### config.mk
export PLATFORM = ihp-sg13g2
export DESIGN_NAME = riscv_dmem_adapter
export DESIGN_NICKNAME = d
export VERILOG_FILES = /design/src/rtl/riscv_lsu_pkg.sv /design/src/rtl/riscv_load_align.sv /design/src/rtl/riscv_dmem_adapter.sv
export SDC_FILE = /design/constraint.sdc
export NUM_CORES = 1
export LEC_CHECK = 0
export ABC_AREA = 1
export BUFFER_PORTS_ARGS = -buffer_cell sg13g2_buf_2
export CAP_MARGIN = 25
export CORE_ASPECT_RATIO = 1.5
export CORE_MARGIN = 20
export CORE_UTILIZATION = 45
export DETAILED_ROUTE_END_ITERATION = 7
export PLACE_DENSITY = 0.83
export SKIP_CTS_REPAIR_TIMING = 1
export SLEW_MARGIN = 20
export SYNTH_ARGS = -nofsm -noshare
export SYNTH_HDL_FRONTEND = slang
export SYNTH_SLANG_ARGS = --single-unit
### constraint.sdc
create_clock -name clk_i -period 1.2 [get_ports clk_i]
set_clock_uncertainty 0.05 [all_clocks]
set_input_delay 0.06 -clock clk_i [delete_from_list [all_inputs] [get_ports clk_i]]
set_output_delay 0.06 -clock clk_i [all_outputs]
set_load 0.02 [all_outputs]
### src/rtl/riscv_lsu_pkg.sv
// riscv_lsu_pkg: shared LSU types, memory size codes and the byte-enable helper.
package riscv_lsu_pkg;
  localparam int MSIZE_WIDTH = 3;

  typedef enum logic [1:0] {ADP_IDLE, ADP_REQ, ADP_WAIT} dmem_adp_state_t;

  localparam logic [MSIZE_WIDTH-1:0] MSIZE_B  = 3'b000;
  localparam logic [MSIZE_WIDTH-1:0] MSIZE_H  = 3'b001;
  localparam logic [MSIZE_WIDTH-1:0] MSIZE_W  = 3'b010;
  localparam logic [MSIZE_WIDTH-1:0] MSIZE_BU = 3'b100;
  localparam logic [MSIZE_WIDTH-1:0] MSIZE_HU = 3'b101;

  function automatic logic [3:0] be_gen(input logic [MSIZE_WIDTH-1:0] size, input logic [1:0] addr);
    return size == MSIZE_W ? 4'b1111 : (size[0] ? 4'b0011 : 4'b0001) << addr;
  endfunction
endpackage

### src/rtl/riscv_load_align.sv
// riscv_load_align: extracts the addressed byte/half from a raw word and sign/zero-extends it.
module riscv_load_align
  import riscv_lsu_pkg::*;
#(
  parameter int XLEN = 32
) (
  input  logic [XLEN-1:0]        word_i,
  input  logic [1:0]             off_i,
  input  logic [MSIZE_WIDTH-1:0] size_i,
  output logic [XLEN-1:0]        data_o
);
  logic [7:0]  b;
  logic [15:0] h;
  always_comb begin
    b = word_i[{off_i, 3'b000} +: 8];
    h = word_i[{off_i[1], 4'b0000} +: 16];
    data_o = size_i[1:0] == 2'b00 ? {{(XLEN-8){b[7] & ~size_i[2]}}, b} :
             size_i[1:0] == 2'b01 ? {{(XLEN-16){h[15] & ~size_i[2]}}, h} : word_i;
  end
endmodule

### src/rtl/riscv_dmem_adapter.sv
// riscv_dmem_adapter: LSU to data-memory bus bridge with alignment checks and load extension.
// Define RISCV_DMEM_RESP_REG_EN to register the bus response before extension (one extra cycle).
module riscv_dmem_adapter
  import riscv_lsu_pkg::*;
#(
  parameter int XLEN     = 32,
  parameter int BE_WIDTH = XLEN / 8
) (
  input  logic                   clk_i,
  input  logic                   rst_i,
  input  logic                   lsu_req_i,
  input  logic                   lsu_we_i,
  input  logic [MSIZE_WIDTH-1:0] lsu_size_i,
  input  logic [XLEN-1:0]        lsu_addr_i,
  input  logic [XLEN-1:0]        lsu_wdata_i,
  output logic                   lsu_busy_o,
  output logic                   lsu_done_o,
  output logic [XLEN-1:0]        lsu_rdata_o,
  output logic                   lsu_misalign_o,
  output logic                   lsu_fault_o,
  output logic                   dmem_req_o,
  output logic                   dmem_we_o,
  output logic [BE_WIDTH-1:0]    dmem_be_o,
  output logic [XLEN-1:0]        dmem_addr_o,
  output logic [XLEN-1:0]        dmem_wdata_o,
  input  logic                   dmem_gnt_i,
  input  logic                   dmem_rvalid_i,
  input  logic [XLEN-1:0]        dmem_rdata_i,
  input  logic                   dmem_err_i
);
  dmem_adp_state_t state_q, state_d;
  logic req_q, we_q, done_q, misalign_q, fault_q;
  logic [BE_WIDTH-1:0] be_q;
  logic [XLEN-1:0] addr_q, wdata_q, rdata_q, rsp_word, ext;
  logic [MSIZE_WIDTH-1:0] size_q;
  logic [1:0] off_q;
  logic idle, legal, misal, accept, reject, rsp_fire, rsp_err;

  assign idle   = state_q == ADP_IDLE;
  assign legal  = lsu_size_i inside {MSIZE_B, MSIZE_H, MSIZE_W, MSIZE_BU, MSIZE_HU};
  assign misal  = (lsu_size_i[1:0] == 2'b01 && lsu_addr_i[0]) ||
                  (lsu_size_i == MSIZE_W && lsu_addr_i[1:0] != 2'b00);
  assign accept = idle && lsu_req_i && legal && !misal;
  assign reject = idle && lsu_req_i && !accept;

`ifdef RISCV_DMEM_RESP_REG_EN
  // FSM stays in ADP_WAIT while the captured response is being extended.
  logic resp_q, err_q;
  logic [XLEN-1:0] word_q;
  always_ff @(posedge clk_i) begin
    if (rst_i) begin
      resp_q <= 1'b0;
      err_q  <= 1'b0;
      word_q <= '0;
    end else begin
      resp_q <= state_q == ADP_WAIT && dmem_rvalid_i && !resp_q;
      if (state_q == ADP_WAIT && dmem_rvalid_i && !resp_q) begin
        word_q <= dmem_rdata_i;
        err_q  <= dmem_err_i;
      end
    end
  end
  assign rsp_fire = resp_q;
  assign rsp_word = word_q;
  assign rsp_err  = err_q;
`else
  assign rsp_fire = state_q == ADP_WAIT && dmem_rvalid_i;
  assign rsp_word = dmem_rdata_i;
  assign rsp_err  = dmem_err_i;
`endif

  riscv_load_align #(.XLEN(XLEN)) u_align (
    .word_i (rsp_word),
    .off_i  (off_q),
    .size_i (size_q),
    .data_o (ext)
  );

  always_comb begin
    state_d = state_q;
    state_d = idle ? (accept ? ADP_REQ : ADP_IDLE) :
              state_q == ADP_REQ ? (dmem_gnt_i ? ADP_WAIT : ADP_REQ) :
              (rsp_fire ? ADP_IDLE : ADP_WAIT);
  end

  always_ff @(posedge clk_i) begin
    if (rst_i) begin
      state_q    <= ADP_IDLE;
      req_q      <= 1'b0;
      we_q       <= 1'b0;
      be_q       <= '0;
      addr_q     <= '0;
      wdata_q    <= '0;
      size_q     <= '0;
      off_q      <= '0;
      done_q     <= 1'b0;
      misalign_q <= 1'b0;
      fault_q    <= 1'b0;
      rdata_q    <= '0;
    end else begin
      state_q    <= state_d;
      done_q     <= rsp_fire || reject;
      misalign_q <= reject && legal;
      fault_q    <= rsp_fire ? rsp_err : reject && !legal;
      if (rsp_fire) rdata_q <= we_q ? '0 : ext;
      if (accept) begin
        req_q   <= 1'b1;
        we_q    <= lsu_we_i;
        be_q    <= be_gen(lsu_size_i, lsu_addr_i[1:0]);
        addr_q  <= {lsu_addr_i[XLEN-1:2], 2'b00};
        wdata_q <= lsu_size_i[1:0] == 2'b00 ? {BE_WIDTH{lsu_wdata_i[7:0]}} :
                   lsu_size_i[1:0] == 2'b01 ? {(BE_WIDTH/2){lsu_wdata_i[15:0]}} : lsu_wdata_i;
        size_q  <= lsu_size_i;
        off_q   <= lsu_addr_i[1:0];
      end else if (state_q == ADP_REQ && dmem_gnt_i) begin
        req_q <= 1'b0;
      end
    end
  end

  assign lsu_busy_o     = !idle;
  assign lsu_done_o     = done_q;
  assign lsu_rdata_o    = rdata_q;
  assign lsu_misalign_o = misalign_q;
  assign lsu_fault_o    = fault_q;
  assign dmem_req_o     = req_q;
  assign dmem_we_o      = we_q;
  assign dmem_be_o      = be_q;
  assign dmem_addr_o    = addr_q;
  assign dmem_wdata_o   = wdata_q;
endmodule

# Yosys cells after proc, flatten, opt, wreduce, memory -nomap -nowiden
# Index checks and enable logic that the tools add are counted.
dict set report word_totals {
  reg_bits 110
  in_bits 106
  out_inout_bits 106
  wordCells 64
}
dict set report classes {
  n_eq_ne 8
  shift 3
  n_mux 15
  n_bitwise 3
  n_reduce_logical 23
}
# op n
set ops {}
lappend ops {{2-to-1 mux 32 bit} 5}
lappend ops {{variable part select 32 x 6 -> 16 bit} 1}
lappend ops {{variable part select 32 x 6 -> 8 bit} 1}
lappend ops {{logical AND 1 bit} 10}
lappend ops {{2-to-1 mux 2 bit} 5}
lappend ops {{equality test 2 x 1 -> 1 bit (second input constant)} 3}
lappend ops {{equality test 3 bit (second input constant)} 2}
lappend ops {{logical NOT 2 bit} 3}
lappend ops {{nonzero test 5 bit} 1}
lappend ops {{logical NOT 1 bit} 4}
lappend ops {{2-to-1 mux 1 bit} 4}
lappend ops {{2-to-1 mux 4 bit} 1}
lappend ops {{nonzero test 2 bit} 2}
lappend ops {{<< shifter 2 x 2 -> 4 bit} 1}
lappend ops {{equality test 3 x 1 -> 1 bit (second input constant)} 1}
lappend ops {{equality test 3 x 2 -> 1 bit (second input constant)} 1}
lappend ops {{logical NOT 3 bit} 1}
lappend ops {{bitwise AND 1 bit} 2}
lappend ops {{equality test 2 bit (second input constant)} 1}
lappend ops {{logical OR 1 bit} 2}
lappend ops {{NOT 1 bit} 1}

# Depth between registers and ports, before layout
# Gate-level depths: netlist (run 1).
dict set report depth {
  depth_word 9
  ltp_mapped 10
  mapped_depth_nobuf 9
}

# Modules after synthesis
# A second synthesis (run 1) with hierarchy kept.
dict set report unflattened {
  cells_unflattened 889
  hier_area_um2 12158.3
}
# module instances cells_each area_each_um2
set modules_own_cells {}
lappend modules_own_cells {riscv_dmem_adapter 1 721 10697.7}
lappend modules_own_cells {riscv_load_align 1 168 1460.6}

# Least setup slack after synthesis (run 1)
# OpenSTA, ideal clock, no wires.
dict set report synth_path {
  kind {register to register}
  startpoint {register off_q[1]}
  endpoint {register rdata_q[15] (netlist: lsu_rdata_o[15])}
  setup_ps 126
  arrival_time_ps 870
  t_required_ps 1024
  slack_ps 154
  path_stages_with_launch 10
  path_buffers 3
  cell_sequence {dfrbpq_1 -> buf_8 -> nand2_1 -> nand3_1 -> nand4_1 -> buf_4 -> buf_8 -> nand2_1 -> nand2_1 -> a21oi_1}
}
dict set report synth_between {
  elab_chain_len 4
}
# element line_no
set synth_rtl {}
lappend synth_rtl {{start, declared} riscv_dmem_adapter.sv:36} ;# logic [1:0] off_q;
lappend synth_rtl {{start signal, assigned} riscv_dmem_adapter.sv:114} ;# off_q <= lsu_addr_i[1:0];
lappend synth_rtl {{variable part select 32 x 6 -> 16 bit / variable part select 32 x 6 -> 8 bit (equally long branches)} {riscv_load_align.sv:16, riscv_load_align.sv:15}}
lappend synth_rtl {{2-to-1 mux 32 bit / bitwise AND 1 bit (equally long branches)} {riscv_load_align.sv:18, riscv_load_align.sv:17}}
lappend synth_rtl {{2-to-1 mux 32 bit (*)} riscv_load_align.sv:17} ;# data_o = size_i[1:0] == 2'b00 ? {{(XLEN-8){b[7] & ~size_i[2]}}, b} :
lappend synth_rtl {{2-to-1 mux 32 bit (*)} riscv_dmem_adapter.sv:105} ;# if (rsp_fire) rdata_q <= we_q ? '0 : ext;
lappend synth_rtl {{end signal, assigned} riscv_dmem_adapter.sv:105}
lappend synth_rtl {{end, declared} riscv_dmem_adapter.sv:34} ;# logic [XLEN-1:0] addr_q, wdata_q, rdata_q, rsp_word, ext;
# Every way passes the cells marked *; elsewhere a longest branch is shown, timed or not.
# A chain may end at the register's enable or synchronous reset.

# Final worst setup path (run 1)
dict set report layout_path {
  startpoint {register off_q[1]}
  endpoint {register rdata_q[30] (netlist: lsu_rdata_o[30])}
}
dict set report layout_between {
  elab_chain_len 5
}
# element line_no
set layout_rtl {}
lappend layout_rtl {{variable part select 32 x 6 -> 16 bit} riscv_load_align.sv:16} ;# h = word_i[{off_i[1], 4'b0000} +: 16];
lappend layout_rtl {{bitwise AND 1 bit} riscv_load_align.sv:18} ;# size_i[1:0] == 2'b01 ? {{(XLEN-16){h[15] & ~size_i[2]}}, h} : word_i;
lappend layout_rtl {{2-to-1 mux 32 bit} riscv_load_align.sv:18}
lappend layout_rtl {{2-to-1 mux 32 bit (*)} riscv_load_align.sv:17}
lappend layout_rtl {{2-to-1 mux 32 bit (*)} riscv_dmem_adapter.sv:105}
# Marked as above.

==> impl_metrics.csv, run 1 <==
group,metric,value,unit
power_and_ir_drop,power_density,616,nW/µm²
synthesis,yosys_warnings,1,
global_routing,busiest_layer,"Metal2",
final_layout,final_area,15600,µm²
setup_path,slowest_stage,"dfrbpq_1",
detailed_routing,drc_errors,0,
final_layout,multiInputGateArea,4220,µm²
setup_path,r2r-start,"off_q[1]$_SDFFE_PP0P_",
setup_path,path_cells,"buf_8 > inv_8 > nand2_1 > nand2_1 > nand2_1 > nor2_2 > buf_4 > a21oi_1 > nand2_1 > nand2_1 > o21ai_1",
setup_path,worstPathArrival,1.31,ns
timing,min_period_over_period,99.9,%
timing,slew_viol_final,0,
setup_path,slowest_delay,0.20,ns
global_routing,track_usage,9.21,%
die,tap_cells,0,
timing,tightest_slew,0.377,ns
global_routing,antenna_found_initial,0,
timing,max_freq,0.834,GHz
timing,hold_viol,3,
placement,gp_congestion,0.601,
setup_path,cp-startpoint,"off_q[1]$_SDFFE_PP0P_",
timing,slew_headroom,85.0,%
setup_path,critical_path_required,1.31,ns
synthesis,syn_avg_cell_area,14.5,µm²
min_path,min_from,"lsu_addr_i[0]",
detailed_routing,via_per_inst,5.33,
placement,placed_cell_area,13700,µm²
detailed_routing,vias,6343,
run,drv_cap,0,
final_layout,diodes,0,
global_routing,use_metal4,0.401,%
clock_network,cts_tree,"built",
final_layout,drive_above_1_share,24.9,%
clock_network,clkTransAtPathRegs,0.03,ns
synthesis,synth_common_cells,"181 x nand2_1, 129 x a21oi_1, 110 x dfrbpq_1",
clock_network,worstSkewPairLatency,0.30,ns
status,status,"complete, but fails checks",
setup_path,crit_family,"simple AND/OR/NAND/NOR gates",
global_routing,metal3_usage,13.4,%
synthesis,synth_top_area_cell,"dfrbpq_1",
clock_network,ctsRootBufferMaster,"buf_8",
synthesis,ys.flop_type,"dfrbpq_1",
final_layout,fin_cells,1189,
synthesis,synth_most_common_cell,"nand2_1",
global_routing,overflow,0,
status,violations,"hold timing, fanout limit",
placement,dp_hpwl,22800,µm
synthesis,syn_inst,752,
final_layout,fill_cells,1169,
final_layout,fin_nets,1295,
die,fp-row-count,49,
synthesis,synth_top_area_share,49.3,%
global_routing,grt_use_metal2,24.3,%
die,io_pins,212,
setup_path,cp_max_fo,8,
detailed_routing,firstDrtPassIters,5,
setup_path,crit_buf_inv,3,
timing,min_period,1.20,ns
timing,setup_viol,0,
timing,holdWs,-0.0151,ns
setup_path,startpoint_type,"register",
die,initial_utilization,46.6,%
setup_path,cpMostUsedCell,"nand2_1",
setup_path,critPathKind,"register to register",
timing,drv_fanout,1,
detailed_routing,post_drt_wl_per_cell,24.6,µm
global_routing,grt_max_degree,17,
timing,rsz0062_at_grt,"yes",
clock_network,h-tree-depth,4,
clock_network,clock-sinks,110,
die,die_w,167,µm
synthesis,yosysSeqAreaShare,49.3,%
clock_network,cts_max_path_buffers,2,
detailed_routing,antenna_left,0,
min_path,min_path_type,"input pin to register",
die,die_height,231,µm
final_layout,syn_to_final_growth,42.9,%
final_layout,regArea,5390,µm²
clock_network,cts_inserted_buffers,17,
placement,port_buffers,209,
global_routing,grt_pass1_vias,5776,
synthesis,ys_types,28,
synthesis,synthTopCellsByArea,"dfrbpq_1 49%, nand2_1 12%, a21oi_1 11%",
synthesis,synth-seq-cells,110,
die,coreArea,23500,µm²
synthesis,syn_area,10900,µm²
detailed_routing,routed_wl,29300,µm
die,floorplan.die_area,38600,µm²
detailed_routing,drt_first_iter_violations,517,
global_routing,grt_first_pass_wirelength,40200,µm
power_and_ir_drop,peakVddDrop,14700,µV
setup_path,crit_path_end_kind,"register",
power_and_ir_drop,leakage,607,nW
placement,dpl.cell_count,1104,
placed cells by master (no fill, tap or decap):
cell type,count
a21oi_1,129
a21oi_2,4
a22oi_1,1
buf_1,51
buf_16,16
buf_2,226
buf_4,12
buf_8,14
dfrbpq_1,108
dfrbpq_2,2
dlygate4sd3_1,60
inv_1,90
inv_2,6
inv_4,2
inv_8,1
mux2_1,7
nand2_1,177
nand2_2,6
nand2b_1,16
nand3_1,13
nand3b_1,1
nand4_1,1
nor2_1,12
nor2_2,6
nor2b_1,13
nor3_1,1
nor3_2,1
nor4_1,1
o21ai_1,100
tiehi,110
tielo,2
path summary, 6_finish.rpt:
path,end,cells after the start,slack [ns]
setup reg to reg,lsu_rdata_o[30]$_SDFFE_PP0P_,11,0.001
hold / removal,off_q[0]$_SDFFE_PP0P_,3,-0.02
hold reg to reg,dmem_addr_o[13]$_SDFFE_PP0P_,2,0.23
setup / recovery,lsu_rdata_o[30]$_SDFFE_PP0P_,11,0.001
flip-flops by register name (all words and copies together), names as in the netlist:
signal	cells
dmem_addr_o	30
state_q	2
dmem_we_o	1
lsu_fault_o	1
dmem_be_o	4
lsu_misalign_o	1
size_q	3
off_q	2
lsu_rdata_o	32
dmem_wdata_o	32
lsu_done_o	1
dmem_req_o	1
worst register-to-register path, stage delays in order, from the launching register on:
cell and delay, ns:
dfrbpq_1 0.20, buf_8 0.10, inv_8 0.03, nand2_1 0.07, nand2_1 0.07, nand2_1 0.08
nor2_2 0.11, buf_4 0.14, a21oi_1 0.05, nand2_1 0.06, nand2_1 0.07, o21ai_1 0.05
per-stage QoR:
step / setup WS, ns / power (mW) / utilization [%] / TNS [ns]
final: 0.00108 / 9.63 / 66.6 / 0
after global routing: -0.0500 / 9.96 / 66.6 / -0.266
after CTS: 0.0169 / 9.52 / 61.8 / 0
after detailed placement: 0.0480 / 6.47 / 58.6 / 0
after global placement: 0.0483 / 6.44 / 58.6 / 0
after floorplan: 0.154 / 6.02 / - / 0
where the power goes:
group / internal (mW) / total, mW / switching, mW
sequential: 5.22 / 5.30 / 0.0734
clock: 2.00 / 3.02 / 1.02
combinational: 0.580 / 1.31 / 0.732
cells by family after synthesis:
group | synth area share [%]
compound gates | 19.6
buf+inv | 12.3
flops | 49.3
simple gates | 17.5
mux | 1.16
other cells | 0.133
metal layers:
layer   up-vias  wire (µm)
Metal5        -          0
Metal1     3258          -
Metal3      268      11800
Metal2     2817      15700
Metal4        0       1810
area by class of cell:
type / count / share of cell area (%)
inverter: 97 / 3.60
clock inverter: 2 / 0.0697
clock buffer: 17 / 4.80
timing repair buffer: 362 / 24.8
sequential: 110 / 34.5
multi-input combinational: 489 / 27.0
tie: 112 / 5.20
Power figures use the tool's default switching activity.
==> run 2, diff against run 1 <==
--- a/config.mk
+++ b/config.mk
@@ -12,6 +12,7 @@
 export CORE_MARGIN = 20
 export CORE_UTILIZATION = 45
 export DETAILED_ROUTE_END_ITERATION = 7
+export HOLD_SLACK_MARGIN = 0.06
 export PLACE_DENSITY = 0.83
 export SKIP_CTS_REPAIR_TIMING = 1
 export SLEW_MARGIN = 20
==> impl_metrics.csv, run 2 (synthesis gave the netlist of run 1 again) <==
group,metric,value,unit
setup_path,rr_worst_depth,11,
setup_path,critPathKind,"register to register",
timing,fin_tns_setup,0,ns
power_and_ir_drop,switching_share,19.0,%
power_and_ir_drop,pwr-share-comb,14.2,%
final_layout,syn_to_final_growth,46.2,%
final_layout,multiInputGateArea,4220,µm²
clock_network,ctsRootBufferMaster,"buf_8",
detailed_routing,drc_errors,0,
clock_network,clock-sinks,110,
min_path,min_path_type,"input pin to register",
detailed_routing,wl_metal2,16200,µm
placement,placed_cell_area,13700,µm²
setup_path,worstPathArrival,1.30,ns
power_and_ir_drop,design_power_total,9.69,mW
power_and_ir_drop,p_clk_share,31.1,%
die,die_height,231,µm
status,status,"complete, but fails checks",
power_and_ir_drop,peakVddDrop,14700,µV
clock_network,worstSkewPairLatency,0.30,ns
min_path,min_from,"rst_i",
status,violations,"fanout limit",
final_layout,fill_cells,1124,
setup_path,crit_buf_inv,3,
setup_path,slowest_delay,0.20,ns
power_and_ir_drop,p_seq_share,54.7,%
setup_path,cpMostUsedCell,"nand2_1",
setup_path,critical_path_required,1.31,ns
run,drv_cap,0,
global_routing,antenna_found_initial,0,
setup_path,regToRegEndpoint,"lsu_rdata_o[30]$_SDFFE_PP0P_",
clock_network,cts_tree,"built",
setup_path,crit_family,"simple AND/OR/NAND/NOR gates",
final_layout,drive_above_1_share,24.4,%
clock_network,clkTransAtPathRegs,0.03,ns
detailed_routing,antenna_left,0,
final_layout,diodes,0,
detailed_routing,drt_first_iter_violations,425,
setup_path,r2r-start,"off_q[1]$_SDFFE_PP0P_",
clock_network,cts_inserted_buffers,17,
setup_path,crit_path_end_kind,"register",
die,initial_utilization,46.6,%
detailed_routing,routed_wl,30700,µm
global_routing,grt_first_pass_wirelength,40200,µm
timing,slew_viol_final,0,
die,coreArea,23500,µm²
min_path,holdPathStages,3,
detailed_routing,firstDrtPassIters,5,
min_path,holdPathEnd,"off_q[1]$_SDFFE_PP0P_",
setup_path,cp_max_fo,8,
detailed_routing,metal4_length,2340,µm
timing,tightest_slew,0.375,ns
final_layout,fin_cells,1211,
global_routing,grt_max_degree,17,
global_routing,track_usage,9.21,%
placement,dp_hpwl,22800,µm
setup_path,path_cells,"buf_8 > inv_8 > nand2_1 > nand2_1 > nand2_1 > nor2_2 > buf_4 > a21oi_1 > nand2_1 > nand2_1 > o21ai_1",
clock_network,h-tree-depth,4,
timing,min_period,1.19,ns
power_and_ir_drop,power_density,606,nW/µm²
die,fp-row-count,49,
setup_path,startpoint_type,"register",
timing,setup_viol,0,
power_and_ir_drop,p_sw,1.84,mW
detailed_routing,dr_wl_metal3,12100,µm
timing,hold_viol,0,
placement,gp_congestion,0.601,
detailed_routing,via_per_inst,5.41,
setup_path,slowest_stage,"dfrbpq_1",
setup_path,rrSetupSlack,0.007,ns
timing,rsz0062_at_grt,"yes",
timing,drv_fanout,1,
placement,dp_slack,0.0480,ns
timing,min_period_over_period,99.4,%
final_layout,layout_common_cells,"226 x buf_2, 177 x nand2_1, 129 x a21oi_1",
die,die_w,167,µm
final_layout,regArea,5390,µm²
detailed_routing,vias,6546,
timing,slew_headroom,85.0,%
power_and_ir_drop,p_int,7.84,mW
die,floorplan.die_area,38600,µm²
final_layout,fin_nets,1317,
global_routing,overflow,0,
final_layout,final_common_cell,"buf_2",
die,io_pins,212,
die,tap_cells,0,
clock_network,cts_max_path_buffers,2,
global_routing,grt_pass1_vias,5776,
power_and_ir_drop,leakage,596,nW
timing,worst_slack,0.00680,ns
placement,port_buffers,209,
final_layout,final_area,16000,µm²
placement,dpl.cell_count,1104,
detailed_routing,post_drt_wl_per_cell,25.3,µm
timing,max_freq,0.838,GHz
-- run 2: cell count changes in the layout (fill, tap and decap cells not counted) --
cell,delta
dlygate4sd3_1,+22
-- run 2: layout make-up --
| type | instances | area share, % |
|---|---|---|
| Sequential cell | 110 | 33.7 |
| Timing Repair Buffer | 384 | 26.5 |
| Multi-Input combinational cell | 489 | 26.4 |
| Tie cell | 112 | 5.09 |
| Clock buffer | 17 | 4.69 |
| Inverter | 97 | 3.52 |
| Clock inverter | 2 | 0.0681 |
-- run 2: worst max path at each step --
stage,start,endpoint,slack [ns],depth (start not counted)
2_1_floorplan,off_q[1]$_SDFFE_PP0P_,lsu_rdata_o[15]$_SDFFE_PP0P_,0.15,9
3_3_place_gp,state_q[0]$_SDFF_PP0_,lsu_rdata_o[10]$_SDFFE_PP0P_,0.05,7
3_5_place_dp,state_q[0]$_SDFF_PP0_,lsu_rdata_o[9]$_SDFFE_PP0P_,0.05,7
4_1_cts,state_q[0]$_SDFF_PP0_,lsu_rdata_o[25]$_SDFFE_PP0P_,0.02,7
5_1_grt,lsu_size_i[1],dmem_wdata_o[30]$_SDFFE_PP0P_,-0.03,11
6_report,off_q[1]$_SDFFE_PP0P_,lsu_rdata_o[30]$_SDFFE_PP0P_,0.007,11
-- run 2: stage by stage --
stage | utilization [%] | hold WS (ns)
2_1_floorplan | - | 0.120
3_3_place_gp | 58.6 | 0.188
3_5_place_dp | 58.6 | 0.191
4_1_cts | 61.8 | -0.115
5_1_grt | 68.1 | 0.0765
6_report | 68.1 | 0.0618
-- run 2: tightest hold or removal path: cells and delay by family --
kind / cells / cell delay [ns]
AO/OA/AOI/OAI: 1 / 0.06
buffers and inverters: 2 / 0.24
-- run 2: metal layers --
layer   vias up  share of wire [%]  track usage [%]
Metal1     3300                  -                -
Metal2     2920                 53             24.3
Metal3      318                 39             13.4
Metal4        8                7.6            0.401
Metal5        -              0.078                0
-- run 2: power by group through the flow --
stage	Clock (mW)	Combinational [mW]	Sequential (mW)
global placement	0	1.11	5.33
CTS	3.09	1.13	5.29
floorplan	0	0.597	5.43
global route	3.22	1.49	5.31
detailed placement	0	1.13	5.34
finish	3.02	1.37	5.30
==> run 3, diff against run 2 <==
==> constraint.sdc (replaced) <==
create_clock -name clk_i -period 1.2 [get_ports clk_i]
set_clock_uncertainty 0.05 [all_clocks]
set_input_delay 0.12 -clock clk_i [delete_from_list [all_inputs] [get_ports clk_i]]
set_output_delay 0.12 -clock clk_i [all_outputs]
set_load 0.02 [all_outputs]
==> impl_metrics.csv, run 3 (synthesis gave the netlist of run 1 again) <==
group,metric,value,unit
run,drv_cap,0,
status,violations,"fanout limit, setup timing",
global_routing,grt_max_degree,17,
final_layout,diodes,0,
final_layout,fill_cells,1177,
final_layout,final_area,15500,µm²
setup_path,r2r-start,"state_q[0]$_SDFF_PP0_",
timing,rsz0062_at_grt,"yes",
power_and_ir_drop,p_seq_share,55.0,%
detailed_routing,antenna_left,0,
placement,dp_hpwl,22900,µm
status,status,"complete, but fails checks",
global_routing,track_usage,9.21,%
global_routing,grt_first_pass_wirelength,39800,µm
min_path,holdPathEnd,"dmem_wdata_o[24]$_SDFFE_PP0P_",
setup_path,worstPathArrival,1.34,ns
timing,drv_fanout,1,
detailed_routing,post_drt_wl_per_cell,24.7,µm
min_path,holdPathStages,3,
final_layout,fin_nets,1291,
detailed_routing,firstDrtPassIters,5,
timing,max_freq,0.826,GHz
global_routing,grt_pass1_vias,5630,
power_and_ir_drop,switching_share,19.0,%
setup_path,critPathKind,"input pin to register",
setup_path,crit_path_end_kind,"register",
clock_network,clkTransAtPathRegs,0.03,ns
timing,tightest_slew,0.234,ns
setup_path,rr_worst_depth,9,
power_and_ir_drop,pwr-share-comb,13.5,%
detailed_routing,drt_first_iter_violations,383,
global_routing,overflow,0,
power_and_ir_drop,p_sw,1.83,mW
setup_path,cp_max_fo,8,
placement,port_buffers,209,
min_path,min_from,"lsu_wdata_i[8]",
die,initial_utilization,46.6,%
detailed_routing,routed_wl,29200,µm
power_and_ir_drop,leakage,610,nW
placement,gp_congestion,0.612,
die,tap_cells,0,
final_layout,final_common_cell,"buf_2",
setup_path,slowest_delay,0.36,ns
power_and_ir_drop,p_clk_share,31.4,%
detailed_routing,vias,6283,
setup_path,cpMostUsedCell,"buf_2",
min_path,min_path_type,"input pin to register",
detailed_routing,via_per_inst,5.30,
setup_path,rrSetupSlack,0.01,ns
timing,hold_viol,0,
setup_path,slowest_stage,"dlygate4sd3_1",
final_layout,drive_above_1_share,24.6,%
die,floorplan.die_area,38600,µm²
placement,placed_cell_area,13600,µm²
detailed_routing,drc_errors,0,
clock_network,clock-sinks,110,
die,die_height,231,µm
timing,min_period_over_period,101,%
final_layout,syn_to_final_growth,41.7,%
power_and_ir_drop,peakVddDrop,14700,µV
die,io_pins,212,
clock_network,cts_tree,"built",
placement,dp_slack,0.00938,ns
clock_network,cts_inserted_buffers,17,
die,coreArea,23500,µm²
final_layout,layout_common_cells,"225 x buf_2, 180 x nand2_1, 129 x a21oi_1",
clock_network,cts_max_path_buffers,2,
setup_path,cp-startpoint,"lsu_req_i",
setup_path,path_cells,"buf_2 > dlygate4sd3_1 > nand3_1 > nor2_2 > nand2_2 > buf_2 > buf_4 > buf_1 > o21ai_1 > a21oi_1",
setup_path,startpoint_type,"input pin",
timing,setup_viol,1,
timing,min_period,1.21,ns
global_routing,antenna_found_initial,0,
die,die_w,167,µm
power_and_ir_drop,power_density,621,nW/µm²
timing,slew_headroom,90.7,%
clock_network,ctsRootBufferMaster,"buf_8",
clock_network,h-tree-depth,4,
setup_path,regToRegEndpoint,"dmem_addr_o[12]$_SDFFE_PP0P_",
timing,worst_slack,-0.0106,ns
final_layout,fin_cells,1185,
placement,dpl.cell_count,1105,
setup_path,critical_path_required,1.33,ns
clock_network,worstSkewPairLatency,0.30,ns
die,fp-row-count,49,
timing,slew_viol_final,0,
power_and_ir_drop,p_int,7.79,mW
run 3: worst max path at each step:
stage | slack, ns | to
6_report | -0.01 | dmem_addr_o[12]$_SDFFE_PP0P_
5_1_grt | -0.06 | dmem_addr_o[12]$_SDFFE_PP0P_
4_1_cts | -0.007 | dmem_addr_o[27]$_SDFFE_PP0P_
3_5_place_dp | 0.009 | dmem_wdata_o[22]$_SDFFE_PP0P_
3_3_place_gp | 0.04 | dmem_wdata_o[21]$_SDFFE_PP0P_
2_1_floorplan | 0.15 | lsu_rdata_o[15]$_SDFFE_PP0P_
run 3: layout make-up:
type | count | area, µm² | share of cell area [%]
Multi-Input combinational cell | 489 | 4210 | 27.1
Clock inverter | 2 | 10.9 | 0.0702
Tie cell | 112 | 813 | 5.24
Clock buffer | 17 | 749 | 4.83
Inverter | 97 | 562 | 3.63
Sequential cell | 110 | 5390 | 34.8
Timing Repair Buffer | 358 | 3770 | 24.3
run 3: power by group through the flow:
stage                     Sequential (mW)  Clock [mW]  Combinational, mW
final                                5.30        3.02               1.30
after global routing                 5.31        3.22               1.42
after CTS                            5.29        3.09               1.12
after detailed placement             5.34           0               1.11
after global placement               5.33           0               1.09
after floorplan                      5.43           0              0.597
run 3: layer usage:
metal,vias to the layer above,global-route usage [%],wire length [µm]
Metal2,2788,24.7,15900
Metal5,-,0,0
Metal4,0,0.183,1690
Metal1,3244,-,-
Metal3,251,13.3,11700
run 3: metrics by stage:
step	hold WS [ns]	utilization [%]	TNS, ns	power [mW]
final	0.0262	66.0	-0.0106	9.62
after global routing	0.0577	66.0	-0.177	9.94
after CTS	-0.0703	61.4	-0.0145	9.50
after detailed placement	0.227	58.1	0	6.45
after global placement	0.224	58.1	0	6.43
after floorplan	0.180	-	0	6.02
run 3: worst max-delay path: cells and delay by family:
family | cells | cell delay (ns)
buffers and inverters | 5 | 0.71
AND/OR/NAND/NOR | 3 | 0.30
AO/OA/AOI/OAI | 2 | 0.21
